`src/rtl/vga_timing_gen_pkg.sv`:
```
// Shared VGA timing constants and helpers for the raster generator and renderers.
package vga_timing_gen_pkg;

   typedef struct packed {
      int   h_active;
      int   h_fp;
      int   h_sync;
      int   h_bp;
      int   v_active;
      int   v_fp;
      int   v_sync;
      int   v_bp;
      logic hs_pol;
      logic vs_pol;
   } vga_mode_t;

   // 640x480@60, 25.175 MHz pixel clock, negative syncs
   localparam vga_mode_t VGA_640X480 = '{
      h_active: 640, h_fp: 16, h_sync: 96,  h_bp: 48,
      v_active: 480, v_fp: 10, v_sync: 2,   v_bp: 33,
      hs_pol:   1'b0, vs_pol: 1'b0
   };

   // 800x600@60, 40 MHz pixel clock, positive syncs
   localparam vga_mode_t SVGA_800X600 = '{
      h_active: 800, h_fp: 40, h_sync: 128, h_bp: 88,
      v_active: 600, v_fp: 1,  v_sync: 4,   v_bp: 23,
      hs_pol:   1'b1, vs_pol: 1'b1
   };

   function automatic int axis_total(input int active, input int fp,
                                     input int sync, input int bp);
      return active + fp + sync + bp;
   endfunction

   function automatic bit axis_legal(input int active, input int fp,
                                     input int sync, input int bp);
      return (active >= 1) && (fp >= 1) && (sync >= 1) && (bp >= 1);
   endfunction

endpackage

```
`src/rtl/vga_axis_counter.sv`:
```
// One raster axis: wrapping position counter with registered sync and active
// flags decoded from the next count, so flags always match Count.
module vga_axis_counter
   import vga_timing_gen_pkg::*;
#(
   parameter int   ACTIVE = 640,
   parameter int   FP     = 16,
   parameter int   SYNC   = 96,
   parameter int   BP     = 48,
   parameter logic POL    = 1'b0,
   parameter int   W      = $clog2(ACTIVE + FP + SYNC + BP)
) (
   input  logic         Clk,
   input  logic         Reset,
   input  logic         Advance,
   output logic [W-1:0] Count,
   output logic         Sync,
   output logic         InActive,
   output logic         Wrap
);

   localparam int            TOTAL      = axis_total(ACTIVE, FP, SYNC, BP);
   localparam logic [W-1:0]  LAST       = W'(TOTAL - 1);
   localparam logic [W-1:0]  SYNC_FIRST = W'(ACTIVE + FP);
   localparam logic [W-1:0]  SYNC_LAST  = W'(ACTIVE + FP + SYNC - 1);
   localparam logic [W-1:0]  ACT_END    = W'(ACTIVE);

   logic [W-1:0] count_q, count_d;
   logic         sync_q, sync_d;
   logic         act_q, act_d;

   always_comb begin
      Wrap    = Advance && (count_q == LAST);
      count_d = count_q;
      if (Wrap) begin
         count_d = '0;
      end else if (Advance) begin
         count_d = count_q + 1'b1;
      end
      sync_d = ((count_d >= SYNC_FIRST) && (count_d <= SYNC_LAST)) ? POL : ~POL;
      act_d  = (count_d < ACT_END);
   end

   always_ff @(posedge Clk or posedge Reset) begin
      if (Reset) begin
         count_q <= '0;
         sync_q  <= ~POL;
         act_q   <= 1'b1;
      end else begin
         count_q <= count_d;
         sync_q  <= sync_d;
         act_q   <= act_d;
      end
   end

   assign Count    = count_q;
   assign Sync     = sync_q;
   assign InActive = act_q;

endmodule

```
`src/rtl/vga_timing_gen.sv`:
```
// VGA raster timing generator: pixel-clock divider feeding X/Y axis counters,
// with sync, active-video and line/frame markers aligned to CounterX/CounterY.
module vga_timing_gen
   import vga_timing_gen_pkg::*;
#(
   parameter int   H_ACTIVE = VGA_640X480.h_active,
   parameter int   H_FP     = VGA_640X480.h_fp,
   parameter int   H_SYNC   = VGA_640X480.h_sync,
   parameter int   H_BP     = VGA_640X480.h_bp,
   parameter int   V_ACTIVE = VGA_640X480.v_active,
   parameter int   V_FP     = VGA_640X480.v_fp,
   parameter int   V_SYNC   = VGA_640X480.v_sync,
   parameter int   V_BP     = VGA_640X480.v_bp,
   parameter logic HS_POL   = VGA_640X480.hs_pol,
   parameter logic VS_POL   = VGA_640X480.vs_pol,
   parameter int   CLK_DIV  = 1,
   localparam int  XW       = $clog2(H_ACTIVE + H_FP + H_SYNC + H_BP),
   localparam int  YW       = $clog2(V_ACTIVE + V_FP + V_SYNC + V_BP)
) (
   input  logic          Clk,
   input  logic          Reset,
   output logic [XW-1:0] CounterX,
   output logic [YW-1:0] CounterY,
   output logic          Hsync,
   output logic          Vsync,
   output logic          Active,
   output logic          PixelTick,
   output logic          LineStart,
   output logic          FrameStart
);

   if (!(axis_legal(H_ACTIVE, H_FP, H_SYNC, H_BP) &&
         axis_legal(V_ACTIVE, V_FP, V_SYNC, V_BP) && (CLK_DIV >= 1))) begin : g_bad_params
      $error("vga_timing_gen: illegal timing parameters");
   end

   localparam int            DW       = (CLK_DIV > 1) ? $clog2(CLK_DIV) : 1;
   localparam logic [DW-1:0] DIV_LAST = DW'(CLK_DIV - 1);

   logic [DW-1:0] div_q, div_d;
   logic          tick_q, tick_d;
   logic          line_q, line_d;
   logic          frame_q, frame_d;
   logic          advance;
   logic          x_wrap, y_wrap;
   logic          x_act, y_act;

   // Markers use the wrap strobes: when the divider returns to 0 the X counter
   // has just advanced, so next-X==0 is exactly an X wrap this edge.
   always_comb begin
      advance = (div_q == DIV_LAST);
      div_d   = advance ? '0 : div_q + 1'b1;
      tick_d  = advance;
      line_d  = x_wrap;
      frame_d = x_wrap && y_wrap;
   end

   always_ff @(posedge Clk or posedge Reset) begin
      if (Reset) begin
         div_q   <= '0;
         tick_q  <= 1'b1;
         line_q  <= 1'b1;
         frame_q <= 1'b1;
      end else begin
         div_q   <= div_d;
         tick_q  <= tick_d;
         line_q  <= line_d;
         frame_q <= frame_d;
      end
   end

   vga_axis_counter #(
      .ACTIVE (H_ACTIVE),
      .FP     (H_FP),
      .SYNC   (H_SYNC),
      .BP     (H_BP),
      .POL    (HS_POL),
      .W      (XW)
   ) u_x (
      .Clk      (Clk),
      .Reset    (Reset),
      .Advance  (advance),
      .Count    (CounterX),
      .Sync     (Hsync),
      .InActive (x_act),
      .Wrap     (x_wrap)
   );

   vga_axis_counter #(
      .ACTIVE (V_ACTIVE),
      .FP     (V_FP),
      .SYNC   (V_SYNC),
      .BP     (V_BP),
      .POL    (VS_POL),
      .W      (YW)
   ) u_y (
      .Clk      (Clk),
      .Reset    (Reset),
      .Advance  (x_wrap),
      .Count    (CounterY),
      .Sync     (Vsync),
      .InActive (y_act),
      .Wrap     (y_wrap)
   );

   assign Active     = x_act && y_act;
   assign PixelTick  = tick_q;
   assign LineStart  = line_q;
   assign FrameStart = frame_q;

endmodule

```
`config.mk`:
```
export PLATFORM = ihp-sg13g2
export DESIGN_NAME = vga_timing_gen
export DESIGN_NICKNAME = d
export VERILOG_FILES = /design/src/rtl/vga_timing_gen_pkg.sv /design/src/rtl/vga_axis_counter.sv /design/src/rtl/vga_timing_gen.sv
export SDC_FILE = /design/constraint.sdc
export NUM_CORES = 1
export LEC_CHECK = 0
export ABC_AREA = 1
export BUFFER_PORTS_ARGS = -buffer_cell sg13g2_buf_2
export CORE_MARGIN = 25
export CORE_UTILIZATION = 30
export CTS_BUF_LIST = sg13g2_buf_4 sg13g2_buf_8
export DETAILED_ROUTE_END_ITERATION = 12
export SYNTH_ARGS = -nofsm -noshare
export SYNTH_HDL_FRONTEND = slang
export SYNTH_SLANG_ARGS = --single-unit
export TNS_END_PERCENT = 5
```
`constraint.sdc`:
```
create_clock -name Clk -period 3.1 [get_ports Clk]
set_input_delay 0.155 -clock Clk [delete_from_list [all_inputs] [get_ports Clk]]
set_output_delay 0.155 -clock Clk [all_outputs]
set_load 0.03 [all_outputs]
```
Word-level counts from Yosys, hierarchy flattened --
Index checks and enable logic that the tools add are counted.
Word-level totals: bits in registers 28, bits of input ports 2, logic and storage cells 35
Operators by class: $add $sub $neg 3, $lt $le $gt $ge 6, equal/unequal tests 2, multiplexer cells 7, bitwise logic cells 1, reduce and logical (&&, ||, !) cells 6
Operators with widths (number):
- 2-to-1 mux 10 bit | 4
- adder 10 x 1 -> 10 bit (second input constant) | 2
- equality test 10 bit (second input constant) | 2
- >= comparator 10 bit (second input constant) | 1
- >= comparator 10 x 9 -> 1 bit (second input constant) | 1
- less-or-equal comparator 10 bit (second input constant) | 1
- less-or-equal comparator 10 x 9 -> 1 bit (second input constant) | 1
- < comparator 10 bit (second input constant) | 1
- < comparator 10 x 9 -> 1 bit (second input constant) | 1
- logical AND 1 bit | 6
- 2-to-1 mux 1 bit | 3
- adder 1 bit (second input constant) | 1
- inverter 1 bit | 1

Longest topological paths before layout --
Gate-level depths: netlist of the first run.
depth after elaboration 7, depth in mapped cells 12, depth with buffers taken out 12

Cells and area by module --
Synthesis of the first run repeated with hierarchy kept, for this count alone.
Unflattened totals: cells, all modules 164, area total of the unflattened synthesis 2405.9 um^2
Modules (own cells, without submodules):
- vga_axis_counter (u_y) | times used 1, cells an instance 81, area each 1164.8 um^2
- vga_axis_counter (u_x) | times used 1, cells an instance 72, area each 1081.4 um^2
- vga_timing_gen | times used 1, cells an instance 11, area each 159.7 um^2

Least setup slack after synthesis of the first run --
OpenSTA, ideal clock, no wires.
kind register -> register, from reg u_x.count_q[0] (netlist: u_x.Count[0]), to reg u_y.sync_q (netlist: u_y.Sync), setup time 0.124 ns, data arrival time 1.206 ns, required time 2.976 ns, setup slack 1.770 ns, stages on the path, launching flop included 11, path buffers 0, period minus slack after synthesis 1.330 ns, path through dfrbpq_1 nand3_1 nor3_2 nand4_1 nor2_1 nand2_1 nand2_1 nand2_2 nor2b_2 nand2_2 a21oi_2
On the way: word-level cells in the longest chain between the ends 7, elaborated cells between the ends (all ways) 9, those cells by class order compare (2); eq/ne (1); mux (3); reduce/logical (3)
RTL lines:
- start: declaration | line vga_axis_counter.sv:28 | logic [W-1:0] count_q, count_d;
- start signal: assignment | line vga_axis_counter.sv:50 | count_q <= count_d;
- equality test 10 bit * | line vga_axis_counter.sv:33 | Wrap = Advance && (count_q == LAST);
- logical AND 1 bit * | line vga_axis_counter.sv:33
- 2-to-1 mux 10 bit / logical AND 1 bit (equally long branches) | line vga_axis_counter.sv:37, vga_axis_counter.sv:33
- 2-to-1 mux 10 bit * | line vga_axis_counter.sv:35 | if (Wrap) begin
- >= comparator 10 x 9 -> 1 bit / less-or-equal comparator 10 x 9 -> 1 bit (equally long branches) | line vga_axis_counter.sv:40 | sync_d = ((count_d >= SYNC_FIRST) && (count_d <= SYNC_LAST)) ? POL : ~POL;
- logical AND 1 bit * | line vga_axis_counter.sv:40
- 2-to-1 mux 1 bit * | line vga_axis_counter.sv:40
- end signal: assignment | line vga_axis_counter.sv:47 | sync_q <= ~POL;
- end signal: assignment | line vga_axis_counter.sv:51 | sync_q <= sync_d;
- end: declaration | line vga_axis_counter.sv:29 | logic sync_q, sync_d;
Every way passes the cells marked *; elsewhere a longest branch is shown, timed or not.

Worst setup path after layout of the first run --
from reg u_x.count_q[0] (netlist: u_x.Count[0]), to reg u_y.act_q (netlist: u_y.InActive)
On the way: word-level cells in the longest chain between the ends 5, elaborated cells between the ends (all ways) 6, those cells by class order compare (1); eq/ne (1); mux (2); reduce/logical (2)
RTL lines:
- equality test 10 bit * | line vga_axis_counter.sv:33
- logical AND 1 bit * | line vga_axis_counter.sv:33
- 2-to-1 mux 10 bit / logical AND 1 bit (equally long branches) | line vga_axis_counter.sv:37, vga_axis_counter.sv:33
- 2-to-1 mux 10 bit * | line vga_axis_counter.sv:35
- < comparator 10 x 9 -> 1 bit * | line vga_axis_counter.sv:41 | act_d = (count_d < ACT_END);
- end signal: assignment | line vga_axis_counter.sv:52 | act_q <= act_d;
- end: declaration | line vga_axis_counter.sv:30 | logic act_q, act_d;
Marks and branches as above.

==> results.py, run 1 <==
metrics = {
    "run_status": {
        "status": "finished, final reports clean",
    },
    "floorplan": {
        "core_um2": 7185,
        "die_h_um": 137.0,
        "num_rows": 22,
        "die_w_um": 137.0,
        "ioPinCount": 28,
        "dieArea_um2": 18770,
        "taps": 0,
        "start_util_pct": 31.62,
    },
    "cts": {
        "clockBufferDepth": 2,
        "cts.sinks": 26,
        "tritoncts": "done",
        "clkLatencyLatePin_ns": 0.19,
        "postCtsSetupBuffers": 0,
        "ctsHoldBuffers": 0,
        "htreeDepth": 2,
        "path_clk_slew_ns": 0.05,
        "cts_root_buf": "buf_4",
        "cts_buffers": 5,
        "ctsResizeCount": 0,
    },
    "worst_setup_path": {
        "path_cells": "nand3_1, nor3_2, nand4_1, nor3_2, nand3_1, nand2_1, nand2_2, nand2_1, nand2b_1",
        "path_class": "reg2reg",
        "r2r-start": "u_x.Count[0]",
        "startpoint": "u_x.Count[0]",
        "cp-start-kind": "flip-flop",
        "crit_fanout": 5,
        "cp-end-kind": "flip-flop",
        "critPathSlowestCell": "nand4_1",
        "cp_slowest_stage_delay_ns": 0.28,
        "worstPathRequired_ns": 3.17,
        "arrival_ns": 1.53,
    },
    "power_and_ir_drop": {
        "irDropWorstVdd_mv": 1.111,
        "cellLeakagePower_nw": 292.1,
        "power_density_nw_per_um2": 221.8,
        "p_int_w": 0.0005057,
        "p_comb_share_pct": 1.1,
        "seq_power_share_pct": 76.5,
        "switching_power_w": 0.00007342,
        "pwr-share-clk_pct": 22.4,
        "p_sw_share_pct": 12.67,
    },
    "placement": {
        "port-buffer-count": 26,
        "dp.cells": 170,
        "dp_slack_ns": 1.654,
        "dp_hpwl_um": 3178,
        "gp_congestion": 0.4906,
    },
    "timing": {
        "drv_fanout": 0,
        "max_freq_mhz": 684.2,
        "fin_tns_setup_ns": 0,
        "slew_headroom_pct": 89.16,
        "tightest_slew_ns": 0.2719,
        "maxSlewViolCount": 0,
        "setup_violations": 0,
        "post-route-min-period_ns": 1.461,
        "rsz0062_at_grt": "false",
        "fin_skew_ns": 0.005874,
        "finalHoldViolCount": 0,
        "post-route-worst-setup-slack_ns": 1.639,
        "period_share_pct": 47.14,
    },
    "detailed_routing": {
        "ant_nets": 0,
        "vias_per_cell": 5.441,
        "num_vias": 963,
        "first_pass_iters": 4,
        "drtIter0Drc": 27,
        "drt_wl_total_um": 3889,
        "wire_per_inst_um": 21.97,
        "drcViolationCount": 0,
    },
    "layout": {
        "nets": 179,
        "final_cell_mix": "inv_1, dfrbpq_1, buf_2",
        "final_common_cell": "inv_1",
        "post_layout_nonfiller_instances": 177,
        "drive_above_1_share_pct": 25.42,
        "syn_to_final_growth_pct": 15.02,
        "diodes": 0,
        "fin_util_pct": 36.36,
    },
    "synth": {
        "synthesis.area_um2": 2272,
        "ys_warn_count": 1,
        "avgSynthCellArea_um2": 16.11,
        "ys_ff_latch": 26,
        "synth_seq_area_share_pct": 56.07,
        "synth_nets": 143,
        "yosysUniqueCellTypes": 24,
        "netlist_instances": 141,
    },
    "global_routing": {
        "grt_use_total_pct": 3.045,
        "grt_use_metal4_pct": 0,
        "grt_use_metal3_pct": 5.461,
        "grt-busiest-layer": "Metal2",
        "gr-total-overflow": 0,
        "grt_util_metal2_pct": 6.846,
        "grt_pass1_wl_um": 6451,
        "antenna_found_initial": 0,
        "grt_pass1_vias": 1048,
        "grt_max_degree": 9,
    },
    "flow_run": {
        "drv_cap": 0,
    },
    "min_path": {
        "holdCritPathClass": "in2async",
    },
}
## cell usage after synthesis
cell type / instances / area share (%)
nor2_1: 9 / 2.9
tiehi: 1 / 0.32
nor2_2: 4 / 1.9
buf_1: 1 / 0.32
nand2b_1: 4 / 1.6
nor2b_2: 2 / 1.1
nand3_1: 12 / 4.8
a21oi_2: 1 / 0.64
a22oi_1: 1 / 0.48
inv_1: 30 / 7.2
nor2b_1: 3 / 1.2
xor2_1: 2 / 1.3
nor3_1: 3 / 1.2
dfrbpq_1: 26 / 56
o21ai_1: 1 / 0.40
nor4_1: 1 / 0.48
nand4_1: 6 / 2.9
nand2_1: 15 / 4.8
nand2_2: 4 / 1.9
a21oi_1: 4 / 1.6
and2_1: 1 / 0.40
and3_1: 1 / 0.56
nor3_2: 3 / 2.2
xnor2_1: 6 / 3.8
## state kept, by name, summed over array words and instances, names as in the netlist
name,flops
u_x.Sync,1
u_x.InActive,1
FrameStart,1
u_y.Count,10
u_y.InActive,1
u_x.Count,10
LineStart,1
u_y.Sync,1
## final timing paths
path	depth (start not counted)	slack (ns)	to
max in group asynchronous	4	2.43	u_x.InActive
max reg2reg	9	1.64	u_y.InActive
max	9	1.64	u_y.InActive
min	2	0.22	u_y.Sync
min reg2reg	1	0.30	u_y.Count[7]
min in group Clk	1	0.30	u_y.Count[7]
## final cells by class
| type | instances | area, um2 |
|---|---|---|
| fill | 484 | 4572 |
| sequential | 26 | 1274 |
| multi-input combinational | 83 | 820.1 |
| timing repair buffer | 30 | 264.9 |
| inverter | 30 | 163.3 |
| clock buffer | 5 | 72.58 |
| clock inverter | 2 | 10.89 |
| tie | 1 | 7.258 |
## per-layer routing
metal   vias to the layer above  wire length (um)  part of all wire (%)
Metal5                        -                 0                     0
Metal1                      532                 -                     -
Metal4                        0                28                  0.72
Metal3                        4              1927                    50
Metal2                      427              1934                    50
## critical path: cells and delay by family, from the launching register on
kind / cells / cell delay, ns
simple gates: 9 / 1.11
flops: 1 / 0.24
## through the flow
| stage | hold WS [ns] | power [W] | area (um2) |
|---|---|---|---|
| 6_report | 0.2198 | 0.0005794 | 2613 |
| 5_1_grt | 0.2205 | 0.0005985 | 2613 |
| 4_1_cts | 0.2216 | 0.0005857 | 2613 |
| 3_5_place_dp | 0.2859 | 0.0004556 | 2529 |
| 3_3_place_gp | 0.2822 | 0.0004556 | 2529 |
| 2_1_floorplan | 0.3598 | 0.0004531 | 2272 |
## cells by family after synthesis
logic type | after synthesis | share of synthesized area [%]
flip-flops | 26 | 56.07
buffers and inverters | 31 | 7.508
AO/OA/AOI/OAI | 7 | 3.113
other | 1 | 0.3195
AND/OR/NAND/NOR | 68 | 27.88
XOR/XNOR | 8 | 5.112
## power groups by stage
stage	clock (W)	sequential, W	combinational (W)
final	0.000130	0.000443	0.00000632
after global routing	0.000149	0.000442	0.00000743
after CTS	0.000136	0.000443	0.00000660
after detailed placement	0	0.000449	0.00000656
after global placement	0	0.000449	0.00000654
after floorplan	0	0.000449	0.00000410
No activity file was read; power rests on OpenSTA's default activity.
==> inputs of run 2 (changes only) <==
- clock period: 3.1 -> 1.3 ns (I/O delays scaled with it)
==> run 2 against run 1 <==
- the run now ends with negative setup slack unresolved
- non-clock buffer count up 22
- clock power grew to 2.5 times the previous value
- via count up 7.6%
- worst hold slack worse by 0.034 ns
- sequential power increased by 140%
- clock-buffer cell count stayed put
- combinational power up 140%
- critical path type unchanged
- largest cell class unchanged
==> results.py, run 2 (synthesis gave the netlist of run 1 again) <==
metrics = {
    "global_routing": {
        "antenna_found_initial": 0,
        "gr-total-overflow": 0,
        "grt_pass1_wl_um": 6832,
        "grt_use_total_pct": 3.247,
        "grt_max_degree": 9,
        "grt_pass1_vias": 1068,
    },
    "worst_setup_path": {
        "reg2reg_depth": 10,
        "critPathSlowestCell": "dfrbpq_2",
        "crit_fanout": 4,
        "rr_endpoint": "u_y.Sync",
        "path_class": "reg2reg",
        "cpLargestDelayFamily": "simple AND/OR/NAND/NOR gates",
        "ff2ff_setup_slack_ns": -0.04,
        "r2r-start": "u_x.Count[0]",
        "arrival_ns": 1.42,
        "cp_slowest_stage_delay_ns": 0.21,
        "crit_cells": 10,
        "cp-start-kind": "flip-flop",
        "path_cells": "nand2_2, nor2b_2, nand3_1, nor3_2, buf_1, xor2_1, nand3_1, nor2_2, nand2_2, a21oi_2",
        "worstPathRequired_ns": 1.38,
        "path_buf_inv": 1,
        "cp-end-kind": "flip-flop",
    },
    "cts": {
        "ctsHoldBuffers": 0,
        "clkLatencyLatePin_ns": 0.20,
        "cts_root_buf": "buf_4",
        "cts_buffers": 5,
        "path_clk_slew_ns": 0.05,
        "htreeDepth": 2,
        "tritoncts": "done",
        "cts.sinks": 26,
        "clockBufferDepth": 2,
    },
    "run_status": {
        "violations": "negative setup slack",
        "status": "finished, violations left",
    },
    "detailed_routing": {
        "num_vias": 1036,
        "wire_per_inst_um": 21.82,
        "drtIter0Drc": 47,
        "vias_per_cell": 5.180,
        "first_pass_iters": 4,
        "ant_nets": 0,
        "drcViolationCount": 0,
        "drt_wl_total_um": 4364,
    },
    "layout": {
        "nets": 201,
        "num-fill-cells": 484,
        "final_cell_mix": "inv_1, buf_2, buf_1",
        "post_layout_nonfiller_instances": 200,
        "final_common_cell": "inv_1",
        "drive_above_1_share_pct": 26.00,
        "syn_to_final_growth_pct": 23.16,
        "diodes": 0,
    },
    "timing": {
        "post-route-min-period_ns": 1.343,
        "rsz0062_at_grt": "true",
        "fin_skew_ns": 0.01078,
        "maxSlewViolCount": 0,
        "fin_tns_setup_ns": -0.04301,
        "finalHoldViolCount": 0,
        "setup_violations": 1,
        "period_share_pct": 103.3,
        "max_freq_mhz": 744.6,
        "drv_fanout": 0,
        "slew_headroom_pct": 89.98,
        "hold_ws_ns": 0.1856,
        "tightest_slew_ns": 0.2512,
        "post-route-worst-setup-slack_ns": -0.04301,
    },
    "floorplan": {
        "ioPinCount": 28,
        "start_util_pct": 31.62,
        "core_um2": 7185,
        "num_rows": 22,
        "die_w_um": 137.0,
        "taps": 0,
        "die_h_um": 137.0,
        "dieArea_um2": 18770,
    },
    "flow_run": {
        "drv_cap": 0,
    },
    "placement": {
        "port-buffer-count": 26,
        "dp.cells": 179,
        "gp_congestion": 0.4668,
        "dp_hpwl_um": 3315,
        "dp_slack_ns": -0.003254,
    },
    "power_and_ir_drop": {
        "fin_total_pwr_w": 0.001399,
        "cellLeakagePower_nw": 280.4,
        "power_density_nw_per_um2": 499.9,
        "irDropWorstVdd_mv": 2.754,
    },
    "min_path": {
        "holdCritPathClass": "in2async",
    },
}
-- run 2: cell types whose count changed in the layout (fill, tap and decap cells not counted), sizes merged --
| cell | delta |
|---|---|
| inv | +1 |
| buf | +22 |
-- run 2: power by group --
group	internal (W)	switching, W
Combinational	0.00000224	0.0000128
Clock	0.000149	0.000177
Sequential	0.00106	0
Total	0.00121	0.000189
-- run 2: worst max path at each step --
stage	start	end	slack, ns
after floorplan	u_x.Count[0]	u_y.Sync	0.04
after global placement	u_x.Count[0]	u_y.Sync	0.02
after detailed placement	u_x.Count[0]	u_y.Sync	-0.003
after CTS	u_x.Count[0]	u_y.Sync	0.0001
after global routing	u_x.Count[0]	u_y.Sync	-0.13
final	u_x.Count[0]	u_y.Sync	-0.04
-- run 2: routing by layer --
layer | track usage, % | wire (um) | vias to the layer above
Metal5 | 0 | 0 | -
Metal4 | 0 | 64 | 0
Metal3 | 5.185 | 1932 | 9
Metal2 | 8.121 | 2367 | 447
Metal1 | - | - | 580
-- run 2: layout make-up --
cell class	count	area (um2)	share of cell area [%]
clock inverters	3	16.33	0.5837
repair buffers	52	426.4	15.24
flip-flops and latches	26	1279	45.72
multi-input cells	83	831.0	29.70
clock buffers	5	72.58	2.594
inverters	30	165.1	5.901
tie cells	1	7.258	0.2594
-- run 2: what timing repair did --
| item | CTS | global route |
|---|---|---|
| gates resized for setup | 0 | 4 |
| setup buffers | 8 | 5 |
| setup endpoints to repair | 1 | 8 |
| endpoints found under the hold margin | 0 | 0 |
| pin swaps | 4 | 6 |
| gates cloned | 0 | 0 |
-- run 2: worst reg2reg max path: stages (launching register included) --
cell      delay, ns
dfrbpq_2       0.21
nand2_2        0.06
nor2b_2        0.06
nand3_1        0.15
nor3_2         0.16
buf_1          0.11
xor2_1         0.14
nand3_1        0.13
nor2_2         0.10
nand2_2        0.05
a21oi_2        0.05
-- run 2: stage by stage --
step,util (%),instance area (um2)
2_1_floorplan,-,2277
3_3_place_gp,36.19,2600
3_5_place_dp,36.19,2600
4_1_cts,38.23,2747
5_1_grt,38.94,2798
6_report,38.94,2798
